==> src/rtl/frame_sync_pkg.sv <==
// rtl/frame_sync_pkg.sv - shared video timing constants and INT state encoding
package frame_sync_pkg;

  localparam int VPERIOD_DEF   = 320;
  localparam int VBLNK_BEG_DEF = 0;
  localparam int VSYNC_BEG_DEF = 8;
  localparam int VSYNC_END_DEF = 12;
  localparam int VBLNK_END_DEF = 32;
  localparam int VPIX_BEG_DEF  = 80;
  localparam int VPIX_END_DEF  = 272;
  localparam int VINT_LINE_DEF = 319;
  localparam int INT_LEN_DEF   = 64;

  localparam int LINE_W    = 9;
  localparam int INT_CNT_W = 7;

  typedef enum logic {
    INT_IDLE   = 1'b0,
    INT_ACTIVE = 1'b1
  } int_state_e;

endpackage

==> src/rtl/frame_sync_if.sv <==
// rtl/frame_sync_if.sv - strobe inputs and vertical timing outputs of frame_sync
interface frame_sync_if;
  import frame_sync_pkg::*;

  logic              cend;
  logic              line_start;
  logic              hsync_start;
  logic              hint_start;
  logic              int_ack;
  logic              vblank;
  logic              vsync;
  logic              vpix;
  logic              int_n;
  logic              frame_start;
  logic [LINE_W-1:0] line_cnt;

  modport master (
    output cend, line_start, hsync_start, hint_start, int_ack,
    input  vblank, vsync, vpix, int_n, frame_start, line_cnt
  );

  modport slave (
    input  cend, line_start, hsync_start, hint_start, int_ack,
    output vblank, vsync, vpix, int_n, frame_start, line_cnt
  );

endinterface

==> src/rtl/frame_sync_int_gen.sv <==
// rtl/frame_sync_int_gen.sv - Z80 INT pulse: starts on trigger, ends on ack or after INT_LEN cend strobes
module int_gen
  import frame_sync_pkg::*;
#(
  parameter int INT_LEN = INT_LEN_DEF
) (
  input  logic clk,
  input  logic rst,
  input  logic trigger,
  input  logic ack,
  input  logic cend,
  output logic int_n
);

  int_state_e           state;
  logic [INT_CNT_W-1:0] width;
  logic                 timeout;

  assign timeout = cend && (width == INT_CNT_W'(INT_LEN - 1));

  // trigger has priority over ack and timeout so a retrigger always restarts the pulse
  always_ff @(posedge clk or posedge rst) begin
    if (rst) begin
      state <= INT_IDLE;
      width <= '0;
      int_n <= 1'b1;
    end else begin
      case (state)
        INT_IDLE: begin
          if (trigger) begin
            state <= INT_ACTIVE;
            width <= '0;
            int_n <= 1'b0;
          end
        end
        INT_ACTIVE: begin
          if (trigger) begin
            width <= '0;
            int_n <= 1'b0;
          end else if (ack || timeout) begin
            state <= INT_IDLE;
            width <= '0;
            int_n <= 1'b1;
          end else if (cend) begin
            width <= width + 1'b1;
          end
        end
      endcase
    end
  end

endmodule

==> src/rtl/frame_sync.sv <==
// rtl/frame_sync.sv - vertical line counter, window flags, frame strobe and frame INT
module frame_sync
  import frame_sync_pkg::*;
#(
  parameter int VPERIOD   = VPERIOD_DEF,
  parameter int VBLNK_BEG = VBLNK_BEG_DEF,
  parameter int VSYNC_BEG = VSYNC_BEG_DEF,
  parameter int VSYNC_END = VSYNC_END_DEF,
  parameter int VBLNK_END = VBLNK_END_DEF,
  parameter int VPIX_BEG  = VPIX_BEG_DEF,
  parameter int VPIX_END  = VPIX_END_DEF,
  parameter int VINT_LINE = VINT_LINE_DEF,
  parameter int INT_LEN   = INT_LEN_DEF
) (
  input  logic         clk,
  input  logic         rst,
  frame_sync_if.slave  bus
);

  logic [LINE_W-1:0] line_cnt;
  logic              vblank;
  logic              vsync;
  logic              vpix;
  logic              frame_start;
  logic              trigger;
  logic              int_n;

  // flags compare against the pre-increment count when line_start coincides
  always_ff @(posedge clk or posedge rst) begin
    if (rst) begin
      line_cnt    <= '0;
      frame_start <= 1'b0;
      vblank      <= 1'b0;
      vsync       <= 1'b0;
      vpix        <= 1'b0;
    end else begin
      frame_start <= 1'b0;
      if (bus.line_start) begin
        if (line_cnt == LINE_W'(VPERIOD - 1)) begin
          line_cnt    <= '0;
          frame_start <= 1'b1;
        end else begin
          line_cnt <= line_cnt + 1'b1;
        end
      end
      if (bus.hsync_start) begin
        if (line_cnt == LINE_W'(VBLNK_BEG))      vblank <= 1'b1;
        else if (line_cnt == LINE_W'(VBLNK_END)) vblank <= 1'b0;
        if (line_cnt == LINE_W'(VSYNC_BEG))      vsync <= 1'b1;
        else if (line_cnt == LINE_W'(VSYNC_END)) vsync <= 1'b0;
        if (line_cnt == LINE_W'(VPIX_BEG))       vpix <= 1'b1;
        else if (line_cnt == LINE_W'(VPIX_END))  vpix <= 1'b0;
      end
    end
  end

  assign trigger = bus.hint_start && (line_cnt == LINE_W'(VINT_LINE));

  int_gen #(
    .INT_LEN (INT_LEN)
  ) u_int_gen (
    .clk     (clk),
    .rst     (rst),
    .trigger (trigger),
    .ack     (bus.int_ack),
    .cend    (bus.cend),
    .int_n   (int_n)
  );

  assign bus.line_cnt    = line_cnt;
  assign bus.vblank      = vblank;
  assign bus.vsync       = vsync;
  assign bus.vpix        = vpix;
  assign bus.frame_start = frame_start;
  assign bus.int_n       = int_n;

endmodule

==> src/flat_wrapper.sv <==
// flat-port wrapper written by rule: the top's interface ports become plain ports
module frame_sync_flat import frame_sync_pkg::*;
#(
  parameter int VPERIOD   = VPERIOD_DEF,
  parameter int VBLNK_BEG = VBLNK_BEG_DEF,
  parameter int VSYNC_BEG = VSYNC_BEG_DEF,
  parameter int VSYNC_END = VSYNC_END_DEF,
  parameter int VBLNK_END = VBLNK_END_DEF,
  parameter int VPIX_BEG  = VPIX_BEG_DEF,
  parameter int VPIX_END  = VPIX_END_DEF,
  parameter int VINT_LINE = VINT_LINE_DEF,
  parameter int INT_LEN   = INT_LEN_DEF
)
  (clk, rst, bus_cend, bus_line_start, bus_hsync_start, bus_hint_start, bus_int_ack, bus_vblank, bus_vsync, bus_vpix, bus_int_n, bus_frame_start, bus_line_cnt);
  frame_sync_if bus_i ();
  input  logic clk;
  input  logic rst;
  input wire logic [$bits(bus_i.cend)-1:0] bus_cend;
  input wire logic [$bits(bus_i.line_start)-1:0] bus_line_start;
  input wire logic [$bits(bus_i.hsync_start)-1:0] bus_hsync_start;
  input wire logic [$bits(bus_i.hint_start)-1:0] bus_hint_start;
  input wire logic [$bits(bus_i.int_ack)-1:0] bus_int_ack;
  output wire logic [$bits(bus_i.vblank)-1:0] bus_vblank;
  output wire logic [$bits(bus_i.vsync)-1:0] bus_vsync;
  output wire logic [$bits(bus_i.vpix)-1:0] bus_vpix;
  output wire logic [$bits(bus_i.int_n)-1:0] bus_int_n;
  output wire logic [$bits(bus_i.frame_start)-1:0] bus_frame_start;
  output wire logic [$bits(bus_i.line_cnt)-1:0] bus_line_cnt;
  assign bus_i.cend = bus_cend;
  assign bus_i.line_start = bus_line_start;
  assign bus_i.hsync_start = bus_hsync_start;
  assign bus_i.hint_start = bus_hint_start;
  assign bus_i.int_ack = bus_int_ack;
  assign bus_vblank = bus_i.vblank;
  assign bus_vsync = bus_i.vsync;
  assign bus_vpix = bus_i.vpix;
  assign bus_int_n = bus_i.int_n;
  assign bus_frame_start = bus_i.frame_start;
  assign bus_line_cnt = bus_i.line_cnt;
  frame_sync #(.VPERIOD(VPERIOD), .VBLNK_BEG(VBLNK_BEG), .VSYNC_BEG(VSYNC_BEG), .VSYNC_END(VSYNC_END), .VBLNK_END(VBLNK_END), .VPIX_BEG(VPIX_BEG), .VPIX_END(VPIX_END), .VINT_LINE(VINT_LINE), .INT_LEN(INT_LEN)) u_core (.clk(clk), .rst(rst), .bus(bus_i));
endmodule
==> config.mk <==
export PLATFORM = asap7
export DESIGN_NAME = frame_sync_flat
export DESIGN_NICKNAME = d
export VERILOG_FILES = /design/src/rtl/frame_sync_pkg.sv /design/src/rtl/frame_sync_if.sv /design/src/rtl/frame_sync_int_gen.sv /design/src/rtl/frame_sync.sv /design/src/flat_wrapper.sv
export SDC_FILE = /design/constraint.sdc
export NUM_CORES = 1
export LEC_CHECK = 0
export BUFFER_PORTS_ARGS = -buffer_cell BUFx2_ASAP7_75t_R
export CORE_MARGIN = 1
export CORE_UTILIZATION = 45
export CORNER = BC
export DETAILED_ROUTE_END_ITERATION = 8
export PLACE_DENSITY = 0.76
export RECOVER_POWER = 25
export SKIP_CTS_REPAIR_TIMING = 1
export SLEW_MARGIN = 10
export SYNTH_ARGS = -nofsm -noshare
export SYNTH_HDL_FRONTEND = slang
export SYNTH_SLANG_ARGS = --single-unit
==> constraint.sdc <==
# times in ps, capacitances in fF
create_clock -name clk -period 592 [get_ports clk]
set_input_delay 0 -clock clk [delete_from_list [all_inputs] [get_ports clk]]
set_output_delay 0 -clock clk [all_outputs]
set_load 2 [all_outputs]
==> results.toml, run 1 <==
[power_and_ir_drop]
p_leak_nw = 10.1
powerDensity_nw_per_um2 = 9290
p_total_w = 0.000199
ir_drop_mv = 1.69

[timing]
slew_violations = 0
clock-skew-final_ps = 2.84
whs_ps = 1.00
setup_violations = 0
slew-limit-headroom_pct = 58.3
fin_crit_sh_pct = 38.0
rsz0062_at_grt = "false"
tightestPinTransition_ps = 133
fin_setup_tns_ps = 0
fin_ws_ps = 367
finalCriticalPeriod_ps = 225
hold_viol_final = 0
fmax_mhz = 4450

[worst_setup_path]
critPathLaunchType = "flop"
crit_arrival_ps = 247
crit_fanout = 6
rr_worst_depth = 5
end_kind = "flop"
required_ps = 614
crit_type = "reg -> reg"

[hold_path]
whs_path_depth = 4
holdCritPathClass = "in -> reg"

[placement]
io_buffers = 20
dpl_worst_slack_ps = 374
place_congestion = 0.513
dpl.hpwl_um = 223

[synth]
async_flop_share_pct = 100
synth_flop_cell = "DFFASRHQNx1"
yosys.area.top_type = "DFFASRHQNx1"
synth_warnings = 1
yosysSeqAreaShare_pct = 47.8
ys_seq_elements = 22
synth_cell_types = 27
synth.area.top_cells = "DFFASRHQNx1 (48%), INVx1 (7.3%), AO21x1 (6.5%)"
synthCells = 127
syn_area_per_cell_um2 = 0.137
yosys.area.top_type_share_pct = 47.8
syn_area_um2 = 17.5

[route]
wl_per_cell_um = 1.33
antenna_left = 0
drt_wl_total_um = 288
vias = 1249
drtIter0Drc = 12
firstDrtPassIters = 4
post-route-drc-count = 0
vias_per_cell = 5.76

[floorplanning]
chipWidth_um = 8.23
initial_utilization_pct = 47.7
core_area_um2 = 36.6
die_area_um2 = 67.7
ios = 21
die-height_um = 8.23
rows = 22

[clocking]
cts_buffer_depth = 2
root_buffer = "BUFx2"
path_clk_slew_ps = 26
cts.sinks = 22
htreeDepth = 1
cts_buffers = 3
cts_tree = "built"
clock_latency_ps = 35

[final_layout]
drive_gt1_share_pct = 30.6
syn2layout_area_growth_pct = 22.6
num_antenna_cells = 0
post-route-util_pct = 58.5
nNetsFinal = 182

[grt]
first_global_vias = 1179
grt_start_max_net_pins = 23
grt_pass1_wl_um = 490
gr-total-overflow = 0
gr-usage-all-layers_pct = 5.59

[status]
status = "finished clean"

[run]
maxCapViolCount = 0
-- registers in the layout (all words and copies together) (netlist names) --
register and cells:
u_core.bus.frame_start 1, u_core.u_int_gen.int_n 1, u_core.u_int_gen.state 1, u_core.u_int_gen.width 7
u_core.bus.vpix 1, u_core.bus.vsync 1, u_core.bus.vblank 1, u_core.bus.line_cnt 9
-- synthesized netlist by cell type (3+ instances only) --
cell,number
AND2x2,3
AND3x1,4
AND4x1,4
AND4x2,4
AO21x1,13
BUFx2,3
DFFASRHQNx1,22
INVx1,29
NAND2x1,4
NOR2x1,4
OA21x2,5
OAI21x1,3
OR2x2,4
OR3x1,5
XNOR2x2,5
-- kinds of logic (layout without fill, tap and decap cells) --
kind of cell | Yosys count | in the layout | share of synthesized area (%)
compound gates | 26 | 26 | 15.5
flops | 22 | 22 | 47.8
xor+xnor | 5 | 5 | 4.59
buf+inv | 33 | 58 | 9.36
other cells | 1 | 22 | 0.251
simple gates | 40 | 40 | 22.6
-- report_power, final --
part / internal (W) / switching (W) / leakage, nW
combinational: 0.0000430 / 0.0000397 / 7.49
clock: 0.00000696 / 0.0000161 / 0.130
sequential: 0.0000697 / 0.0000233 / 2.47
total: 0.000120 / 0.0000792 / 10.1
-- critical path: stages, from the launching register on --
cell and delay [ps]:
DFFASRHQNx1 59, OR4x1 33, OR5x2 47, NAND2x1 23, AND5x1 32, AO221x2 17
-- layout by cell type (no fill, tap or decap), drive strengths merged --
master     instances
XNOR2              5
AND4               8
AO21              13
BUF               29
OR2                4
OR5                2
AND3               4
AO221              1
OR4                3
OR3                5
AO22               1
OA21               5
NOR2               4
AOI211             1
NAND2              4
TIEHI             22
AND5               2
AO32               2
INV               29
NOR3               1
AND2               3
DFFASRHQN         22
OAI21              3
-- worst paths after layout --
path,end,startpoint,slack (ps)
setup / recovery,u_core.u_int_gen.width[2],u_core.bus.line_cnt[2],367
hold / removal,u_core.bus.vsync,bus_hsync_start,1
setup reg to reg,u_core.u_int_gen.width[2],u_core.bus.line_cnt[2],367
hold reg to reg,u_core.bus.vpix,u_core.bus.vpix,39
max in group asynchronous,u_core.u_int_gen.int_n,rst,535
min in group asynchronous,u_core.bus.line_cnt[5],rst,5
-- through the flow --
stage / instance area (um^2) / instances
4_1_cts: 21.0 / 211
2_1_floorplan: 18.4 / 148
3_5_place_dp: 20.7 / 208
6_report: 21.4 / 217
5_1_grt: 21.4 / 217
3_3_place_gp: 20.7 / 208
-- cell type report --
cell class,instances,area [um^2]
Fill cell,196,15.2
Sequential cell,22,8.34
Multi-Input combinational cell,71,7.44
Timing Repair Buffer,26,1.90
Tap cell,44,1.28
Inverter,29,1.27
Tie cell,22,0.962
Clock buffer,3,0.219
-- per-layer routing --
metal	global-route usage, %	routed length, um
M2	12.3	110
M3	10.8	143
M4	1.84	21
M5	2.64	12
M6	0	0
M7	0	0
Power figures use the tool's default switching activity.
==> run 2: changes to the inputs <==
- ABC_AREA: unset -> 1
- PLACE_DENSITY: 0.76 -> 0.75
- clock period: 592 -> 230 ps (I/O delays scaled with it)
==> run 2 against run 1 <==
Synthesized cell count up 17%. Non-clock buffer count up 5. Global-route usage up 0.14 points. Combinational power rose to 3.2 times the previous value. Largest cell class is now multi-input combinational cells. Highest routed layer unchanged. Clock skew up 0.12 ps. First-iteration DRC count up 25%. Sequential power rose to 2.6 times the previous value. Via count up 10%. Area after synthesis up 20%. Maximum frequency up 19%. Clock power rose to 3.5 times the previous value.
==> results.toml, run 2 <==
[timing]
fmax_mhz = 5310
rsz0062_at_grt = "false"
slew_violations = 0
slew-limit-headroom_pct = 77.0
fin_crit_sh_pct = 81.9
clock-skew-final_ps = 2.96
finalCriticalPeriod_ps = 188
fin_setup_tns_ps = 0
tightestPinTransition_ps = 73.5
setup_violations = 0
hold_viol_final = 0
whs_ps = 1.35

[power_and_ir_drop]
internal_power_w = 0.000335
power_frac_comb_pct = 44.9
p_leak_nw = 13.2
pwr-share-clk_pct = 14.1
ir_drop_mv = 5.51
p_sw_w = 0.000246
powerDensity_nw_per_um2 = 22700
seqPwrFrac_pct = 41.0
p_total_w = 0.000582
switching_share_pct = 42.4

[worst_setup_path]
path_cells = "NAND2x2 > NOR2x2 > NAND2x2 > NOR2x2 > AOI21x1 > NAND2x1 > NOR2x2"
cpMostUsedCell = "NOR2x2"
critPathLaunchType = "flop"
required_ps = 253
cpMaxStageDelayCell = "DFFASRHQNx1"
crit_type = "reg -> reg"
crit_fanout = 7
end_kind = "flop"
cp_slowest_stage_delay_ps = 67
crit_arrival_ps = 211

[synth]
synth_flop_cell = "DFFASRHQNx1"
syn_area_um2 = 20.9
syn_area_per_cell_um2 = 0.140
yosys-top-cells-count = "INVx1 (27), DFFASRHQNx1 (22), NAND2x1 (20), NOR2x1 (12)"
yosys.area.top_type_share_pct = 39.9
synth_cell_types = 27
yosysSeqAreaShare_pct = 39.9
synth.area.top_cells = "DFFASRHQNx1 (40%), NAND2x1 (8.4%), NOR2x2 (6.3%)"
synthMostInstantiatedCell = "INVx1"
ys_seq_elements = 22
async_flop_share_pct = 100
yosys.area.top_type = "DFFASRHQNx1"
synthCells = 149
synth_warnings = 1

[grt]
gr-total-overflow = 0
first_global_vias = 1290
gr-usage-all-layers_pct = 5.73
grt_util_m3_pct = 11.3
use_m2_pct = 12.8
m4_usage_pct = 1.54
grt_pass1_wl_um = 576
grt_busiest_layer = "M2"
grt_start_max_net_pins = 23

[final_layout]
final_cell_area_um2 = 25.7
regMostFlops = "u_core.bus.line_cnt"
top_regs = "u_core.bus.line_cnt (9), u_core.u_int_gen.width (7)"
final_cell_mix = "BUFx2 (34), INVx1 (27), DFFASRHQNx1 (22), TIEHIx1 (22), NAND2x1 (20)"
largest_reg_flops = 9
drive_gt1_share_pct = 33.5
final_common_cell = "BUFx2"
nNetsFinal = 211
post-route-util_pct = 58.7
num_antenna_cells = 0
syn2layout_area_growth_pct = 22.6

[floorplanning]
ios = 21
core_area_um2 = 43.7
chipWidth_um = 8.82
die_area_um2 = 77.8
die-height_um = 8.82
initial_utilization_pct = 47.8
rows = 24

[route]
wl_per_cell_um = 1.32
post-route-drc-count = 0
vias_per_cell = 5.49
m4_length_um = 25
antenna_left = 0
drtIter0Drc = 15
m3_length_um = 162
vias = 1379
firstDrtPassIters = 2
drt-m2-wl_um = 128
drt_wl_total_um = 332

[clocking]
cts_buffer_depth = 2
path_clk_slew_ps = 28
htreeDepth = 1
clock_latency_ps = 36
root_buffer = "BUFx2"
cts_tree = "built"
cts_buffers = 3
cts.sinks = 22

[placement]
place_area_um2 = 24.6
io_buffers = 20
dpl.hpwl_um = 272
place_congestion = 0.487

[status]
status = "finished clean"

[run]
maxCapViolCount = 0

[hold_path]
holdCritPathClass = "in -> reg"
==> run 2: cell count changes after synthesis, sizes merged, moves of 7 or more <==
cell / before / now
NAND3: 0 / 7
NOR2: 4 / 21
OAI21: 3 / 10
AO21: 13 / 1
NAND2: 4 / 23
AOI21: 0 / 10
==> run 2: cell type report <==
class,instances,area [um^2]
clock buffers,4,0.394
inverters,28,1.27
tie cells,22,0.962
fillers,231,18.1
repair buffers,31,2.26
well taps,48,1.40
multi-input cells,96,11.0
flip-flops and latches,22,8.34
==> run 2: worst paths after layout <==
path                                        startpoint                        end  slack (ps)  cells past startpoint
worst max-delay path            u_core.bus.line_cnt[6]  u_core.u_int_gen.width[5]          42                      7
worst min-delay path                    bus_hint_start     u_core.u_int_gen.int_n           1                      5
worst max register to register  u_core.bus.line_cnt[6]  u_core.u_int_gen.width[5]          42                      7
worst min register to register  u_core.u_int_gen.int_n     u_core.u_int_gen.int_n          41                      1
max in group asynchronous                          rst     u_core.u_int_gen.int_n         179                      5
min in group asynchronous                          rst            u_core.bus.vpix          11                      5
==> run 2: power by group through the flow <==
| stage | sequential [W] | clock, W | combinational, W |
|---|---|---|---|
| after floorplan | 0.000228 | 0 | 0.000224 |
| after global placement | 0.000241 | 0 | 0.000257 |
| after detailed placement | 0.000243 | 0 | 0.000260 |
| after CTS | 0.000239 | 0.0000841 | 0.000261 |
| after global routing | 0.000243 | 0.0000868 | 0.000276 |
| final | 0.000238 | 0.0000818 | 0.000261 |
==> run 2: critical path: cells and delay by family (launching register included) <==
| kind | cells | cell delay, ps |
|---|---|---|
| flip-flops | 1 | 67 |
| AND/OR/NAND/NOR | 6 | 87 |
| AO/OA/AOI/OAI | 1 | 20 |
==> run 2: cells by family (layout without fill, tap and decap cells) <==
| group | Yosys count | in the layout | share of synthesized area, % |
|---|---|---|---|
| simple gates | 63 | 63 | 33.4 |
| buf+inv | 30 | 63 | 7.18 |
| compound gates | 27 | 27 | 14.7 |
| flops | 22 | 22 | 39.9 |
| xor+xnor | 6 | 6 | 4.60 |
| other cells | 1 | 22 | 0.209 |
==> run 2: stage by stage <==
| step | setup slack, ps | cells |
|---|---|---|
| after floorplan | 65.0 | 170 |
| after global placement | 50.6 | 237 |
| after detailed placement | 47.0 | 237 |
| after CTS | 41.9 | 241 |
| after global routing | 34.4 | 251 |
| final | 41.6 | 251 |
==> run 2: routing by layer <==
layer,part of all wire [%],vias to the layer above
M6,0,0
M4,7.5,15
M7,0,-
M3,49,52
M5,4.5,0
M2,39,768
M1,-,544
==> run 3: changes to the inputs <==
- PLACE_DENSITY: 0.75 -> 0.78
- clock period: 230 -> 160 ps (I/O delays scaled with it)
==> run 3 against run 2 <==
The run now ends with setup timing unresolved. Final area grew 12%. Die area unchanged. Critical path depth stayed put. First-iteration DRC count did not move. Sequential power rose by 32%. Sequential share of layout area is 3.6 points lower. Combinational power is 120% higher. Largest cell class unchanged.
==> results.toml, run 3 (same netlist as run 2, synthesis figures left out) <==
[status]
status = "finished, violations left"
violations = "setup timing"

[power_and_ir_drop]
powerDensity_nw_per_um2 = 33400
switching_share_pct = 41.1
pwr-share-clk_pct = 9.2
seqPwrFrac_pct = 32.5
p_leak_nw = 16.7
ir_drop_mv = 7.67
power_frac_comb_pct = 58.3
p_sw_w = 0.000396
internal_power_w = 0.000567

[final_layout]
regMostFlops = "u_core.bus.line_cnt"
final_cell_area_um2 = 28.8
num_antenna_cells = 0
drive_gt1_share_pct = 44.7
final_common_cell = "BUFx2"
multi_input_area_um2 = 11.4
fillers = 217
post-route-util_pct = 65.9
largest_reg_flops = 9
final_cell_mix = "BUFx2 (34), BUFx3 (32), INVx1 (27)"
syn2layout_area_growth_pct = 37.8
nNetsFinal = 244
layout.area.seq_um2 = 8.34
top_regs = "u_core.bus.line_cnt (9), u_core.u_int_gen.width (7)"

[timing]
setup_violations = 4
rsz0062_at_grt = "true"
fin_crit_sh_pct = 102
hold_viol_final = 0
tightestPinTransition_ps = 49.1
finalCriticalPeriod_ps = 164
slew_violations = 0
fin_ws_ps = -3.56
slew-limit-headroom_pct = 84.7
fmax_mhz = 6110
clock-skew-final_ps = 2.94
fin_setup_tns_ps = -10.8

[route]
vias = 1488
antenna_left = 0
post-route-drc-count = 0
drtIter0Drc = 15
firstDrtPassIters = 2
vias_per_cell = 5.26
drt_wl_total_um = 356
wl_per_cell_um = 1.26

[worst_setup_path]
crit_type = "reg -> reg"
critPathLaunchType = "flop"
crit_fanout = 6
end_kind = "flop"
crit_arrival_ps = 187
required_ps = 184
r2r_slack_ps = -4

[placement]
place_congestion = 0.509
place_area_um2 = 26.5
dpl.hpwl_um = 275
io_buffers = 20

[grt]
gr-usage-all-layers_pct = 5.72
gr-total-overflow = 0
grt_pass1_wl_um = 564
first_global_vias = 1315
grt_start_max_net_pins = 16

[clocking]
clock_latency_ps = 35
cts_tree = "built"
cts_buffer_depth = 2
cts_buffers = 3
htreeDepth = 1
cts.sinks = 22
path_clk_slew_ps = 27
root_buffer = "BUFx2"

[floorplanning]
ios = 21
die_area_um2 = 77.8
die-height_um = 8.82
rows = 24
core_area_um2 = 43.7
chipWidth_um = 8.82
initial_utilization_pct = 47.8

[hold_path]
holdCritPathClass = "in -> reg"

[run]
maxCapViolCount = 0
## run 3: worst paths after layout
kind                       depth (start not counted)                    from                        end
setup / recovery                                   7  u_core.bus.line_cnt[6]  u_core.u_int_gen.width[5]
hold / removal                                     5          bus_hint_start     u_core.u_int_gen.int_n
setup reg to reg                                   7  u_core.bus.line_cnt[6]  u_core.u_int_gen.width[5]
hold reg to reg                                    1  u_core.u_int_gen.int_n     u_core.u_int_gen.int_n
max in group asynchronous                          7                     rst     u_core.bus.line_cnt[8]
min in group asynchronous                          6                     rst     u_core.u_int_gen.int_n
## run 3: cell type report
class	count	share of cell area [%]
inverter	28	4.40
multi-input combinational	96	39.7
timing repair buffer	64	18.0
sequential	22	28.9
tap	48	4.85
clock buffer	3	0.758
tie	22	3.34
## run 3: critical path, stage by stage (launching register included)
cell	delay, ps
DFFASRHQNx1	53
NAND2x2	17
NOR2x2	11
NAND2x2	13
OAI21x1	20
NAND2x1	17
NAND2x1	11
NOR2x2	7
## run 3: metal layers
metal / wire length (um) / global-route usage [%] / vias to the layer above / part of all wire (%)
M7: 0 / 0 / - / 0
M6: 0 / 0 / 0 / 0
M5: 11 / 1.95 / 0 / 3.1
M4: 26 / 1.81 / 16 / 7.3
M3: 191 / 11.7 / 57 / 54
M2: 126 / 12.4 / 806 / 35
M1: - / - / 609 / -
## run 3: through the flow
| step | hold slack [ps] | setup WS (ps) | cells | power (W) |
|---|---|---|---|---|
| 6_report | 1.53 | -3.56 | 283 | 0.000963 |
| 4_1_cts | -28.6 | -3.76 | 262 | 0.000890 |
| 3_5_place_dp | 11.0 | -0.742 | 259 | 0.000805 |
| 5_1_grt | 2.60 | -8.72 | 283 | 0.000997 |
| 3_3_place_gp | 10.5 | 1.14 | 259 | 0.000802 |
| 2_1_floorplan | 4.05 | -4.84 | 170 | 0.000651 |
## run 3: power groups by stage
stage	clock network (W)	registers [W]	logic [W]
after global placement	0	0.000315	0.000487
final	0.0000882	0.000313	0.000562
after floorplan	0	0.000328	0.000323
after detailed placement	0	0.000316	0.000489
after global routing	0.0000928	0.000317	0.000587
after CTS	0.0000878	0.000310	0.000492
